<file path="config.mk">
export PLATFORM = asap7
export DESIGN_NAME = com_uart
export DESIGN_NICKNAME = d
export VERILOG_FILES = /design/src/rtl/com_uart.sv
export SDC_FILE = /design/constraint.sdc
export NUM_CORES = 1
export LEC_CHECK = 0
export BUFFER_PORTS_ARGS = -buffer_cell BUFx4_ASAP7_75t_R
export CAP_MARGIN = 15
export CORE_MARGIN = 1.2
export CORE_UTILIZATION = 33
export CORNER = BC
export DETAILED_ROUTE_END_ITERATION = 12
export GPL_TIMING_DRIVEN = 0
export PLACE_DENSITY = 0.61
export SYNTH_ARGS = -nofsm -noshare
export SYNTH_HDL_FRONTEND = slang
export SYNTH_SLANG_ARGS = --single-unit
export TNS_END_PERCENT = 20
</file>
<file path="constraint.sdc">
# times in ps, capacitances in fF
create_clock -name clk50M -period 270 [get_ports clk50M]
set_input_delay 40.5 -clock clk50M [delete_from_list [all_inputs] [get_ports clk50M]]
set_output_delay 40.5 -clock clk50M [all_outputs]
set_load 5 [all_outputs]
</file>
<file path="src/rtl/com_uart.sv">
// com_uart: 8N1 UART endpoint with single-byte receive holding register and COM_STAT flags.
module com_uart #(
  parameter int CLKS_PER_BIT = 434
) (
  input  logic       clk50M,
  input  logic       rst,
  input  logic [7:0] data_in,
  input  logic       enable_write,
  output logic       write_ready,
  output logic [7:0] data_out,
  output logic       read_ready,
  input  logic       read_ack,
  output logic       rx_overrun,
  output logic       rx_frame_err,
  input  logic       rxd,
  output logic       txd
);
  localparam int CW = $clog2(CLKS_PER_BIT);
  localparam logic [CW-1:0] LAST = CW'(CLKS_PER_BIT - 1);
  localparam logic [CW-1:0] HALF = CW'(CLKS_PER_BIT / 2 - 1);
  typedef enum logic [1:0] {TX_IDLE, TX_START, TX_DATA, TX_STOP} tx_e;
  typedef enum logic [2:0] {RX_IDLE, RX_START, RX_DATA, RX_STOP, RX_WAIT_HIGH} rx_e;
  tx_e tx_q, tx_d;
  rx_e rx_q, rx_d;
  logic [CW-1:0] tx_cnt_q, tx_cnt_d, rx_cnt_q, rx_cnt_d;
  logic [2:0] tx_bit_q, tx_bit_d, rx_bit_q, rx_bit_d;
  logic [7:0] tx_sh_q, tx_sh_d, rx_sh_q, rx_sh_d, dout_q, dout_d;
  logic rdy_q, rdy_d, ovr_q, ovr_d, ferr_q, ferr_d, sync1_q, rxd_s;
  logic tx_tick, rx_tick, done, ferr;
  always_ff @(posedge clk50M) begin
    if (rst) begin
      tx_q <= TX_IDLE;
      rx_q <= RX_IDLE;
      tx_cnt_q <= '0;
      rx_cnt_q <= '0;
      tx_bit_q <= '0;
      rx_bit_q <= '0;
      tx_sh_q <= '0;
      rx_sh_q <= '0;
      dout_q <= '0;
      rdy_q <= 1'b0;
      ovr_q <= 1'b0;
      ferr_q <= 1'b0;
      sync1_q <= 1'b1;
      rxd_s <= 1'b1;
    end else begin
      tx_q <= tx_d;
      rx_q <= rx_d;
      tx_cnt_q <= tx_cnt_d;
      rx_cnt_q <= rx_cnt_d;
      tx_bit_q <= tx_bit_d;
      rx_bit_q <= rx_bit_d;
      tx_sh_q <= tx_sh_d;
      rx_sh_q <= rx_sh_d;
      dout_q <= dout_d;
      rdy_q <= rdy_d;
      ovr_q <= ovr_d;
      ferr_q <= ferr_d;
      sync1_q <= rxd;
      rxd_s <= sync1_q;
    end
  end
  always_comb begin
    tx_d = tx_q;
    tx_bit_d = tx_bit_q;
    tx_sh_d = tx_sh_q;
    tx_tick = tx_cnt_q == LAST;
    tx_cnt_d = (tx_q == TX_IDLE || tx_tick) ? '0 : tx_cnt_q + 1'b1;
    case (tx_q)
      TX_IDLE: if (enable_write) begin
        tx_d = TX_START;
        tx_sh_d = data_in;
        tx_bit_d = '0;
      end
      TX_START: tx_d = tx_tick ? TX_DATA : TX_START;
      TX_DATA: if (tx_tick) begin
        tx_sh_d = tx_sh_q >> 1;
        tx_bit_d = tx_bit_q + 1'b1;
        tx_d = (tx_bit_q == 3'd7) ? TX_STOP : TX_DATA;
      end
      default: tx_d = tx_tick ? TX_IDLE : TX_STOP;
    endcase
  end
  always_comb begin
    rx_d = rx_q;
    rx_bit_d = rx_bit_q;
    rx_sh_d = rx_sh_q;
    done = 1'b0;
    ferr = 1'b0;
    rx_tick = rx_cnt_q == ((rx_q == RX_START) ? HALF : LAST);
    rx_cnt_d = (rx_q == RX_IDLE || rx_q == RX_WAIT_HIGH || rx_tick) ? '0 : rx_cnt_q + 1'b1;
    case (rx_q)
      RX_IDLE: rx_d = rxd_s ? RX_IDLE : RX_START;
      RX_START: if (rx_tick) begin
        rx_d = rxd_s ? RX_IDLE : RX_DATA;
        rx_bit_d = '0;
      end
      RX_DATA: if (rx_tick) begin
        rx_sh_d = {rxd_s, rx_sh_q[7:1]};
        rx_bit_d = rx_bit_q + 1'b1;
        rx_d = (rx_bit_q == 3'd7) ? RX_STOP : RX_DATA;
      end
      RX_STOP: if (rx_tick) begin
        done = rxd_s;
        ferr = ~rxd_s;
        rx_d = rxd_s ? RX_IDLE : RX_WAIT_HIGH;
      end
      default: rx_d = rxd_s ? RX_IDLE : RX_WAIT_HIGH;
    endcase
    dout_d = done ? rx_sh_q : dout_q;
    rdy_d = done | (rdy_q & ~read_ack);
    ovr_d = done & rdy_q & ~read_ack;
    ferr_d = ferr;
  end
  assign txd = (tx_q == TX_START) ? 1'b0 : (tx_q == TX_DATA) ? tx_sh_q[0] : 1'b1;
  assign write_ready = tx_q == TX_IDLE;
  assign data_out = dout_q;
  assign read_ready = rdy_q;
  assign rx_overrun = ovr_q;
  assign rx_frame_err = ferr_q;
endmodule

</file>
# ---- Word level (Yosys, flattened, before mapping)
# Index checks and enable logic that the tools add are counted.
# Widths: inputs -> output; s select.
dict set report totals {
  output_inout_bits 13
  romBits 0
  in_bits 13
  n_memories 0
  ff_bits 58
  latchBits 0
  ram_bits 0
}
dict set report classes {
  n_bitwise 8
  n_addsub 4
  muxes 28
  magnitude_cmp 0
  n_mul 0
  n_reduce_logical 15
  shifts 0
  eq_ne 15
  div_mod_pow 0
}
# operator n
set op_table {}
lappend op_table {{$mux 3} 8}
lappend op_table {{$add 9x1->9 const B} 2}
lappend op_table {{$mux 8} 2}
lappend op_table {{$pmux 8 s2} 1}
lappend op_table {{$pmux 3 s2} 2}
lappend op_table {{$pmux 3 s4} 1}
lappend op_table {{$mux 2} 5}
lappend op_table {{$ne 2x2->1 const B} 5}
lappend op_table {{$eq 3x3->1 const B} 3}
lappend op_table {{$eq 9x9->1} 1}
lappend op_table {{$eq 9x9->1 const B} 1}
lappend op_table {{$mux 9} 1}
lappend op_table {{$reduce_and 3->1} 3}
lappend op_table {{$mux 1} 7}
lappend op_table {{$add 3x1->3 const B} 2}
lappend op_table {{$eq 3x2->1 const B} 2}
lappend op_table {{$pmux 2 s3} 1}
lappend op_table {{$not 1->1} 4}
lappend op_table {{$reduce_and 2->1} 2}
lappend op_table {{$reduce_bool 2->1} 2}
lappend op_table {{$reduce_or 2->1} 2}
lappend op_table {{$and 1x1->1} 3}
lappend op_table {{$eq 3x1->1 const B} 1}
lappend op_table {{$logic_not 3->1} 1}
lappend op_table {{6 further kinds} 8}

# ---- Longest topological paths before layout
# Gate-level depths: netlist of run 1.
dict set report depth {
  depth_word 7
  mapped_depth 7
}

# ---- Least setup slack after synthesis of run 1
# Ideal clock, no wire load.
dict set report synth_path {
  path_type {register to register}
  startpoint {register tx_cnt_q[0]}
  endpoint {register tx_cnt_q[8]}
  slack_ps 78.3
  setup_ps 15.1
  stages_incl_launch_ff 6
  arrival_ps 176.6
  path_cell_list {DFFHQNx1 > OR4x1 > OR4x1 > OR2x2 > XOR2x2 > AND2x2}
}
dict set report synth_via {
  elab_chain_len 3
  word_cells_on_any_way 4
}
# item line_no
set synth_rtl {}
lappend synth_rtl {{start, declared} 25} ;# logic [CW-1:0] tx_cnt_q, tx_cnt_d, rx_cnt_q, rx_cnt_d;
lappend synth_rtl {{start signal, assigned} 49} ;# tx_cnt_q <= tx_cnt_d;
lappend synth_rtl {{parallel branches: the longest is 3 deep, another holds $add 9x1->9} -}
# Parallel ways; which one is timed is not known.
# A chain may end at the register's enable or synchronous reset.

# ---- Final worst setup path of run 1
dict set report layout_path {
  startpoint {register tx_q[1]}
  endpoint {output port txd}
}
dict set report layout_via {
  elab_chain_len 3
  word_cells_on_any_way 4
}
# item line_no
set layout_rtl {}
lappend layout_rtl {{start, declared} 23} ;# tx_e tx_q, tx_d;
lappend layout_rtl {{start signal, assigned} 47} ;# tx_q <= tx_d;
lappend layout_rtl {{$eq 2x2->1} 115} ;# assign txd = (tx_q == TX_START) ? 1'b0 : (tx_q == TX_DATA) ? tx_sh_q[0] : 1'b1;
lappend layout_rtl {{$mux 1} 115}
lappend layout_rtl {{$mux 1 (*)} 115}
lappend layout_rtl {{end, declared} 16} ;# output logic txd
# Mark *: on every way between the ends. The rest lies on a longest branch, timed or not.

==> results of run 1 <==
power breakdown:
part	internal, mW	switching [mW]	leakage [nW]
combinational	0.0213	0.0232	19.0
clock	0.183	0.124	1.73
sequential	0.329	0.00418	9.47
logic make-up (layout without fill, tap and decap cells):
logic type             count (synthesis)  count (layout)
AO/OA/AOI/OAI                         64              64
AND/OR/NAND/NOR                      124             124
XOR/XNOR                               7               7
flip-flops                            58              58
buffers and inverters                 64             104
registers in the layout, indices dropped and copies added (netlist names):
name and count:
read_ready 1, rx_sh_q 8, tx_sh_q 8, rx_overrun 1, rxd_s 1, tx_cnt_q 9, rx_frame_err 1, tx_bit_q 3
data_out 8, rx_q 3, rx_bit_q 3, rx_cnt_q 9, tx_q 2, sync1_q 1
layout make-up:
type,instances,area [sq um],share of cell area [%]
plain buffers,16,1.53,3.18
multi-input cells,195,20.7,42.9
clock inverters,2,0.146,0.303
clock buffers,14,1.94,4.03
repair buffers,24,2.45,5.08
flip-flops and latches,58,16.9,35.1
inverters,48,2.17,4.51
well taps,80,2.33,4.84
worst max-delay path, cell delays in order (launching register included):
cell and delay, ps:
DFFHQNx1 42, INVx1 17, AND2x2 28, NAND2x1 11, OA21x2 17, BUFx4 21
synthesized netlist by cell type (all sizes together):
cell type / count
AND2: 15
AND3: 26
AND4: 4
AND5: 4
AO21: 7
AO22: 1
AO31: 1
AO32: 3
AOI21: 3
AOI211: 8
AOI22: 1
AOI221: 1
BUF: 16
DFFHQN: 58
INV: 48
NAND2: 20
NOR2: 6
NOR3: 1
OA21: 13
OA211: 10
OAI21: 16
OR2: 12
OR3: 19
OR4: 8
OR5: 9
XNOR2: 2
XOR2: 5
how the worst min path moves through the flow:
stage,cells past startpoint,end,from
6_report,2,sync1_q$_SDFF_PP1_,rxd
5_1_grt,2,sync1_q$_SDFF_PP1_,rxd
4_1_cts,2,sync1_q$_SDFF_PP1_,rxd
3_5_place_dp,1,rxd_s$_SDFF_PP1_,sync1_q$_SDFF_PP1_
3_3_place_gp,1,rxd_s$_SDFF_PP1_,sync1_q$_SDFF_PP1_
2_1_floorplan,1,rxd_s$_SDFF_PP1_,sync1_q$_SDFF_PP1_
layer usage:
layer / up-vias / track usage [%] / part of all wire [%] / routed length [um]
M1: 1162 / - / - / -
M2: 1445 / 10.8 / 42 / 295
M3: 93 / 9.33 / 46 / 324
M4: 21 / 2.19 / 8.0 / 56
M5: 0 / 1.65 / 3.3 / 23
M6: 0 / 0 / 0 / 0
M7: - / 0 / 0 / 0
==> summary.txt, run 1 <==
Status
  • Outcome: completed

Floorplan
  • DIE AREA: 185 sq um
  • I/O pin cnt: 26
  • Die H: 13.6 um
  • Core area: 120 sq um
  • Initial Util: 34.4%
  • Row cnt: 40
  • Die W: 13.6 um

Cells and area
  • Most frequent cells in the layout: 58 x DFFHQNx1, 46 x INVx1, 33 x BUFx4, 25 x AND3x1, 20 x NAND2x1
  • Final core occ: 40.1%
  • Area growth syn-to-layout: 16.6%
  • Finished Layout Cells: 437
  • # diodes: 0
  • Post-route cell area: between 40 and 50 sq um
  • Most common library cell in the layout ignoring fill and taps: DFFHQNx1
  • Fillcell total: 585
  • Ratio of cells with drive above 1 in the final layout: 33.3%
  • Final net count: ~370

Drt
  • Vias/cell: between 6 and 7
  • 1st-pass router iterations: 4
  • Routed via count: 2721
  • DRC viols: 0
  • Post-route ant nets: 0
  • Final WL: 699 um
  • Iter 0 DRT Violations: 61
  • DR WL/cell: 1.60 um

Critical path
  • R2r worst-path depth: 7
  • End point of the critical path: txd
  • CP Launch Point: tx_q[1]$_SDFFE_PP0P_
  • Crit end category: output port
  • Crit Path Category: flip-flop to output port
  • R2R Path Start: rx_q[1]$_SDFFE_PP0P_
  • Data required, critical path: 230 ps
  • CP max FO: 9
  • Capture point of the worst reg-to-reg path: rx_bit_q[1]$_SDFFE_PP0P_
  • Register-to-register setup slack: 64 ps
  • Startpoint types: flip-flop
  • WP data arrival: 185 ps

Synthesis
  • Adder-cell share of the synthesized area: 0%
  • Simple-Gate Fraction of Synth Area: ~28%
  • Syn Area/Cell: 0.130 sq um
  • Post-synthesis xor/xnor area fraction: 2.72%
  • Largest area contributor in the netlist: DFFHQNx1
  • Compound-Gate Fraction of Synth Area: 18.9%
  • Ranking of synthesized cells by area: DFFHQNx1 41%, AND3x1 5.3%, INVx1 4.9%
  • Yosys warnings: 1
  • Count of distinct cell types in the synthesized netlist: 32
  • Largest family of logic cells by synthesized area: simple AND/OR/NAND/NOR gates
  • Yosys reg bits: 58
  • Register area share after synthesis: about two fifths
  • Post-synthesis net count: 330
  • Mapped cell area: 41.3 sq um
  • Syn Inst Count: 317
  • Share of the synthesized area in the top cell type: 40.9%

Global route
  • Gr ovfl total: 0
  • Via count of the first global-routing pass: 2661
  • First-pass GRT wire length: 1170 um
  • Largest net degree at the start of global routing: 11
  • GRT Total Usage: 4.88%

Placed design
  • Port Buffer Count: 24
  • Dpl cells: 421
  • Final GP Congestion: 0.531
  • DP HPWL: 489 um
  • Area after DPL: 46.1 sq um
  • Place WS: 67.4 ps

CTS
  • CTS Root Cell: BUFx4
  • Post-CTS Setup Bufs: 0
  • # clock sinks: 58
  • Reg clk slew, reported paths: 16 ps
  • CTS H-Tree Depth: 3
  • CTS buffer count: 9
  • CTS Buffer Depth: 2
  • CTS tree: done
  • Clk Latency, worst-skew pair: 45 ps
  • Hold-fix buffers at CTS: 0
  • Quantity of gates resized following cts: 0

STA
  • Min Clock Period, post-route: 225 ps
  • Fin. Hold Viols: 0
  • Fin Clk Skew: 2.62 ps
  • Setup violators final: 0
  • Max Fclk: 4440 MHz
  • Final period util: a little over four fifths
  • Worst-Margin Slew: 76.5 ps
  • Final setup TNS: 0 ps
  • Final worst slack: 44.5 ps
  • Hold slack: 13.8 ps
  • Slew Limit Headroom: 76.1%
  • RSZ-0062 raised after global routing: false
  • Final Max Tran Viols: 0

Pwr
  • Tot Pwr: 0.686 mW
  • VDD IR-drop max: about 0.0066 V
  • Pwr dens: 14200 mW/mm^2
  • Static Leak: 30.2 nW

Flow run
  • # Max-Cap Violations: 0

Min path
  • Hold Path Class: input pin to flip-flop
Note: power is estimated with default switching activity, not from simulation.
==> run 2: changes to the inputs <==
--- a/config.mk
+++ b/config.mk
@@ -12,7 +12,7 @@
 export CORNER = BC
 export DETAILED_ROUTE_END_ITERATION = 12
 export GPL_TIMING_DRIVEN = 0
-export PLACE_DENSITY = 0.61
+export PLACE_DENSITY = 0.63
 export SYNTH_ARGS = -nofsm -noshare
 export SYNTH_HDL_FRONTEND = slang
 export SYNTH_SLANG_ARGS = --single-unit
==> constraint.sdc (replaced) <==
# times in ps, capacitances in fF
create_clock -name clk50M -period 200 [get_ports clk50M]
set_input_delay 30 -clock clk50M [delete_from_list [all_inputs] [get_ports clk50M]]
set_output_delay 30 -clock clk50M [all_outputs]
set_load 5 [all_outputs]
==> run 2 against run 1 <==
Via count increased by 3.7%. Critical endpoint is now tx_cnt_q[8]$_SDFF_PP0_. Critical path depth unchanged. Critical path type is now flip-flop to flip-flop. Clock power increased by 41%. Non-clock buffer count increased by 7. Wire length increased by 2.1%. Worst hold slack got worse by 10 ps. Global-route usage increased by 0.16 points. Total power increased by 38%.
==> summary.txt, run 2 (same netlist as run 1, synthesis figures left out) <==
Status
  • Outcome: completed

Drt
  • DRC viols: 0
  • Routed wl M4: 52 um
  • Wire length on M2: 301 um
  • DR WL M3: around 340 um
  • Top Layer Used: M5
  • 1st-pass router iterations: 3
  • Routed via count: ~2800
  • Final WL: 714 um
  • Post-route ant nets: 0
  • Vias/cell: 6.36
  • Iter 0 DRT Violations: 84
  • DR WL/cell: approximately 1.6 um

STA
  • Fin. Hold Viols: 0
  • Min Clock Period, post-route: a little under 200 ps
  • Fin Clk Skew: 2.69 ps
  • Slew Limit Headroom: 76.8%
  • Worst-Margin Slew: ~74 ps
  • Final period util: 97.7%
  • Final Max Tran Viols: 0
  • RSZ-0062 raised after global routing: true
  • Hold slack: ~3.8 ps
  • Max Fclk: 5120 MHz
  • Setup violators final: 0

Critical path
  • CP max FO: 6
  • Crit end category: flip-flop
  • R2r worst-path depth: 5
  • Crit Path Category: flip-flop to flip-flop
  • Crit path cell chain: OR4x2, OR4x1, OR2x2, XOR2x2, AND2x2
  • Capture point of the worst reg-to-reg path: tx_cnt_q[8]$_SDFF_PP0_
  • Register-to-register setup slack: 5 ps
  • Slowest-stage cell, CP: DFFHQNx2
  • WP data arrival: 233 ps
  • R2R Path Start: tx_cnt_q[0]$_SDFF_PP0_
  • CP Launch Point: tx_cnt_q[0]$_SDFF_PP0_
  • End point of the critical path: tx_cnt_q[8]$_SDFF_PP0_
  • Startpoint types: flip-flop
  • Critical Path Max Stage Delay: around 52 ps
  • Data required, critical path: 238 ps

Pwr
  • Pwr dens: 19300 mW/mm^2
  • Tot Pwr: 0.945 mW
  • Static Leak: 31.7 nW
  • P_sw: 0.208 mW
  • Sequential power share: between 40% and 50%
  • Sw Ratio: 22.0%
  • Clock group share of total power: 45.9%
  • Logic pwr share: 6.4%
  • Internal: ~0.74 mW
  • VDD IR-drop max: slightly below 0.009 V

CTS
  • CTS tree: done
  • Reg clk slew, reported paths: roughly 15 ps
  • CTS buffer count: 9
  • Clk Latency, worst-skew pair: 46 ps
  • CTS Root Cell: BUFx4
  • CTS H-Tree Depth: 3
  • # clock sinks: 58
  • CTS Buffer Depth: 2

Cells and area
  • Ratio of cells with drive above 1 in the final layout: between 30 and 40%
  • Most frequent cells in the layout: 56 x DFFHQNx1, 44 x INVx1, 33 x BUFx4, 25 x AND3x1, 20 x NAND2x1
  • Finished Layout Cells: approximately 440
  • Area growth syn-to-layout: 18.7%
  • Final core occ: about two fifths
  • Most common library cell in the layout ignoring fill and taps: DFFHQNx1
  • Final net count: 372
  • Top Registers: rx_cnt_q (9), tx_cnt_q (9)
  • # diodes: 0

Floorplan
  • Die H: 13.6 um
  • Row cnt: 40
  • I/O pin cnt: 26
  • Core area: 120 sq um
  • DIE AREA: 185 sq um
  • Die W: between 10 and 15 um
  • Initial Util: about 34%

Flow run
  • # Max-Cap Violations: 0

Placed design
  • DP HPWL: 499 um
  • Port Buffer Count: 24
  • Dpl cells: 421
  • Final GP Congestion: 0.538

Global route
  • GRT Total Usage: under 10%
  • Via count of the first global-routing pass: between 2000 and 3000
  • Gr ovfl total: 0
  • First-pass GRT wire length: 1200 um
  • Largest net degree at the start of global routing: 11

Min path
  • Hold Path Class: input pin to flip-flop
-- run 2: area by class of cell --
class | count | area [sq um]
plain buffers | 16 | 1.56
clock buffers | 14 | 2.01
clock inverters | 2 | 0.146
fillers | 588 | 71.1
inverters | 48 | 2.20
multi-input cells | 195 | 20.8
flip-flops and latches | 58 | 16.9
well taps | 80 | 2.33
repair buffers | 31 | 3.06
-- run 2: worst max-delay path: cells and delay by family, from the launching register on --
family / cells / cell delay [ps]
xor gates and xnor gates: 1 / 24
DFF: 1 / 52
and+or+nand+nor: 4 / 110
-- run 2: power groups by stage --
stage	registers [mW]	logic [mW]	clock network, mW
6_report	0.450	0.0608	0.434
3_5_place_dp	0.465	0.0606	0
3_3_place_gp	0.465	0.0604	0
2_1_floorplan	0.465	0.0453	0
5_1_grt	0.450	0.0640	0.452
4_1_cts	0.450	0.0612	0.439
-- run 2: routing by layer --
layer  vias up  track usage (%)
M6           0                0
M2        1508             11.4
M3         119             9.50
M5           0             1.99
M1        1176                -
M4          20             1.88
M7           -                0
-- run 2: what timing repair did --
| item | in CTS | in global routing |
|---|---|---|
| gates resized for setup | 5 | 3 |
| setup buffers | 1 | 6 |
| pin swaps | 1 | 3 |
| endpoints found under the setup margin | 3 | 5 |
| hold buffers | 0 | 0 |
-- run 2: how the worst min path moves through the flow --
stage / end / slack [ps] / startpoint / cells past startpoint
floorplan: rxd_s$_SDFF_PP1_ / 30 / sync1_q$_SDFF_PP1_ / 1
global placement: rxd_s$_SDFF_PP1_ / 31 / sync1_q$_SDFF_PP1_ / 1
detailed placement: rxd_s$_SDFF_PP1_ / 31 / sync1_q$_SDFF_PP1_ / 1
CTS: sync1_q$_SDFF_PP1_ / 3 / rxd / 2
global route: sync1_q$_SDFF_PP1_ / 2 / rxd / 2
finish: sync1_q$_SDFF_PP1_ / 4 / rxd / 2
-- run 2: through the flow --
stage	TNS, ps	setup WS, ps	area [sq um]
floorplan	0	8.32	41.3
global placement	-2.66	-1.51	46.1
detailed placement	-5.80	-3.11	46.1
CTS	-0.133	-0.133	48.4
global route	-1.08	-0.858	49.0
finish	0	4.61	49.0
==> run 3: changes to the inputs <==
--- a/config.mk
+++ b/config.mk
@@ -5,6 +5,7 @@
 export SDC_FILE = /design/constraint.sdc
 export NUM_CORES = 1
 export LEC_CHECK = 0
+export ABC_AREA = 1
 export BUFFER_PORTS_ARGS = -buffer_cell BUFx4_ASAP7_75t_R
 export CAP_MARGIN = 15
 export CORE_MARGIN = 1.2
==> run 3 against run 2 <==
Worst setup slack worse by 0.13 ps. Combinational power is 58% higher. Utilization shrank 0.092 points. Wire length is 2.1% lower. Clock-buffer cell count grew 1. Worst hold slack got worse by 0.67 ps. Clock power is 13% higher. Largest power group is now clock. First-iteration DRC count fell by 43%. Sequential cell count did not move. Cell area up 9.3%. Total power is 10% higher.
==> summary.txt, run 3 <==
Synthesis
  • Syn Inst Count: 366
  • Yosys reg bits: 58
  • Most frequent cell after synthesis: INVx1
  • Syn Area/Cell: 0.124 sq um
  • Post-synth ARST share: 0%
  • Yosys warnings: 1
  • Count of distinct cell types in the synthesized netlist: 29
  • Mapped cell area: 45.2 sq um
  • Largest area contributor in the netlist: DFFHQNx1
  • Ranking of synthesized cells by area: DFFHQNx1 37%, AOI21x1 10%, NAND2x1 10%
  • Synth cell count leaders: 61 x INVx1, 58 x DFFHQNx1, 52 x NAND2x1, 39 x AOI21x1, 37 x NOR2x1
  • Share of the synthesized area in the top cell type: 37.4%
  • Top_reg_cell synth: DFFHQNx1
  • Register area share after synthesis: 37.4%
  • Post-synthesis net count: 379

Critical path
  • Crit Path Category: flip-flop to flip-flop
  • Slowest-stage cell, CP: DFFHQNx1
  • End point of the critical path: tx_bit_q[1]$_SDFFE_PP0P_
  • R2r worst-path depth: 7
  • Critical Path Max Stage Delay: between 40 and 50 ps
  • WP data arrival: 230 ps
  • CP max FO: 10
  • Startpoint types: flip-flop
  • Capture point of the worst reg-to-reg path: tx_bit_q[1]$_SDFFE_PP0P_
  • CP Launch Point: tx_q[0]$_SDFFE_PP0P_
  • Crit path cell chain: INVx2, NOR2x1, OAI21x1, AND3x1, BUFx2, NAND2x1, AOI21x1
  • Register-to-register setup slack: roughly 4.5 ps
  • Data required, critical path: 234 ps
  • Crit end category: flip-flop
  • R2R Path Start: tx_q[0]$_SDFFE_PP0P_

Drt
  • Post-route ant nets: 0
  • Final WL: between 600 and 700 um
  • DR WL/cell: between 1 and 1.5 um
  • Iter 0 DRT Violations: 48
  • Routed via count: 2853
  • Vias/cell: 5.74
  • DRC viols: 0
  • 1st-pass router iterations: 2

Floorplan
  • Die H: 14.1 um
  • Die W: between 10 and 15 um
  • Row cnt: 42
  • Initial Util: 34.3%
  • DIE AREA: 199 sq um
  • I/O pin cnt: 26
  • Core area: roughly 130 sq um

CTS
  • CTS buffer count: 9
  • Reg clk slew, reported paths: 16 ps
  • Clk Latency, worst-skew pair: 46 ps
  • CTS Buffer Depth: 2
  • # clock sinks: 58
  • CTS H-Tree Depth: 3
  • CTS tree: done
  • CTS Root Cell: BUFx4

Cells and area
  • # diodes: 0
  • Ratio of cells with drive above 1 in the final layout: approximately a quarter
  • Top Registers: rx_cnt_q (9), tx_cnt_q (9)
  • Area growth syn-to-layout: 18.5%
  • Most common library cell in the layout ignoring fill and taps: INVx1
  • Most frequent cells in the layout: 60 x INVx1, 55 x DFFHQNx1, 52 x NAND2x1, 39 x AOI21x1, 37 x NOR2x1
  • Final net count: about 420

Pwr
  • VDD IR-drop max: 0.00476 V
  • Static Leak: 33.8 nW
  • Pwr dens: 19400 mW/mm^2
  • Tot Pwr: 1.04 mW

STA
  • Setup violators final: 0
  • Final setup TNS: 0 ps
  • Fin Clk Skew: 2.70 ps
  • Final Max Tran Viols: 0
  • Fin. Hold Viols: 0
  • Min Clock Period, post-route: ~200 ps
  • Max Fclk: around 5000 MHz
  • RSZ-0062 raised after global routing: true
  • Slew Limit Headroom: between 70% and 80%
  • Worst-Margin Slew: 71.6 ps
  • Final period util: 97.8%

Global route
  • Gr ovfl total: 0
  • GRT Total Usage: under 10%
  • Via count of the first global-routing pass: around 2800
  • Largest net degree at the start of global routing: 11
  • First-pass GRT wire length: between 1000 and 1500 um

Placed design
  • Final GP Congestion: roughly 0.50
  • Port Buffer Count: 25
  • DP HPWL: 523 um

Min path
  • Hold Path Class: input pin to flip-flop
  • Hold path startpoint: rxd

Status
  • Outcome: completed

Flow run
  • # Max-Cap Violations: 0
-- run 3: how the worst min path moves through the flow --
stage,depth (start not counted),to
finish,2,sync1_q$_SDFF_PP1_
global route,2,sync1_q$_SDFF_PP1_
CTS,2,sync1_q$_SDFF_PP1_
detailed placement,1,rxd_s$_SDFF_PP1_
global placement,1,rxd_s$_SDFF_PP1_
floorplan,1,rxd_s$_SDFF_PP1_
-- run 3: area by class of cell --
class                      count  area, sq um
clock inverter                 1       0.0729
sequential                    58         17.0
tap                           84         2.45
clock buffer                  15         2.41
timing repair buffer          31         3.19
buffer                         9        0.744
fill                         664         78.1
multi-input combinational    234         24.8
inverter                      65         3.00
-- run 3: worst max-delay path: cells and delay by family (launching register included) --
family	cells	cell delay, ps
flip-flops	1	46
buffers and inverters	2	59
AND/OR/NAND/NOR	3	55
AO/OA/AOI/OAI	2	20
-- run 3: cell families after synthesis --
| group | share of synthesized area [%] |
|---|---|
| flip-flops | 37.4 |
| buffers and inverters | 8.09 |
| AO/OA/AOI/OAI | 21.6 |
| AND/OR/NAND/NOR | 30.4 |
| XOR/XNOR | 2.48 |
-- run 3: repair_timing --
item | CTS | global route
setup endpoints to repair | 37 | 29
gates resized for setup | 6 | 2
hold buffers | 0 | 0
pin swaps | 1 | 4
setup buffers | 2 | 4
-- run 3: stage by stage --
stage	cell area, sq um	instances	worst slack [ps]	hold slack, ps	util [%]
final	53.6	497	4.48	3.16	40.7
after global routing	53.6	497	-4.20	1.09	40.7
after CTS	53.2	493	-0.942	2.18	40.4
after detailed placement	50.2	475	-13.1	31.5	38.1
after global placement	50.2	475	-13.4	30.8	38.1
after floorplan	45.2	366	3.62	30.4	-
-- run 3: power by group --
part / internal (mW) / leakage [nW] / switching, mW
registers: 0.447 / 9.61 / 0.00602
logic: 0.0356 / 22.0 / 0.0606
clock network: 0.322 / 2.19 / 0.168
total: 0.804 / 33.8 / 0.235
-- run 3: per-layer routing --
metal	track usage (%)	wire [um]	share of wire (%)	up-vias
M7	0	0	0	-
M6	0	0	0	0
M5	2.15	26	3.7	0
M4	1.89	45	6.4	17
M3	8.51	320	46	78
M2	10.6	307	44	1522
M1	-	-	-	1236
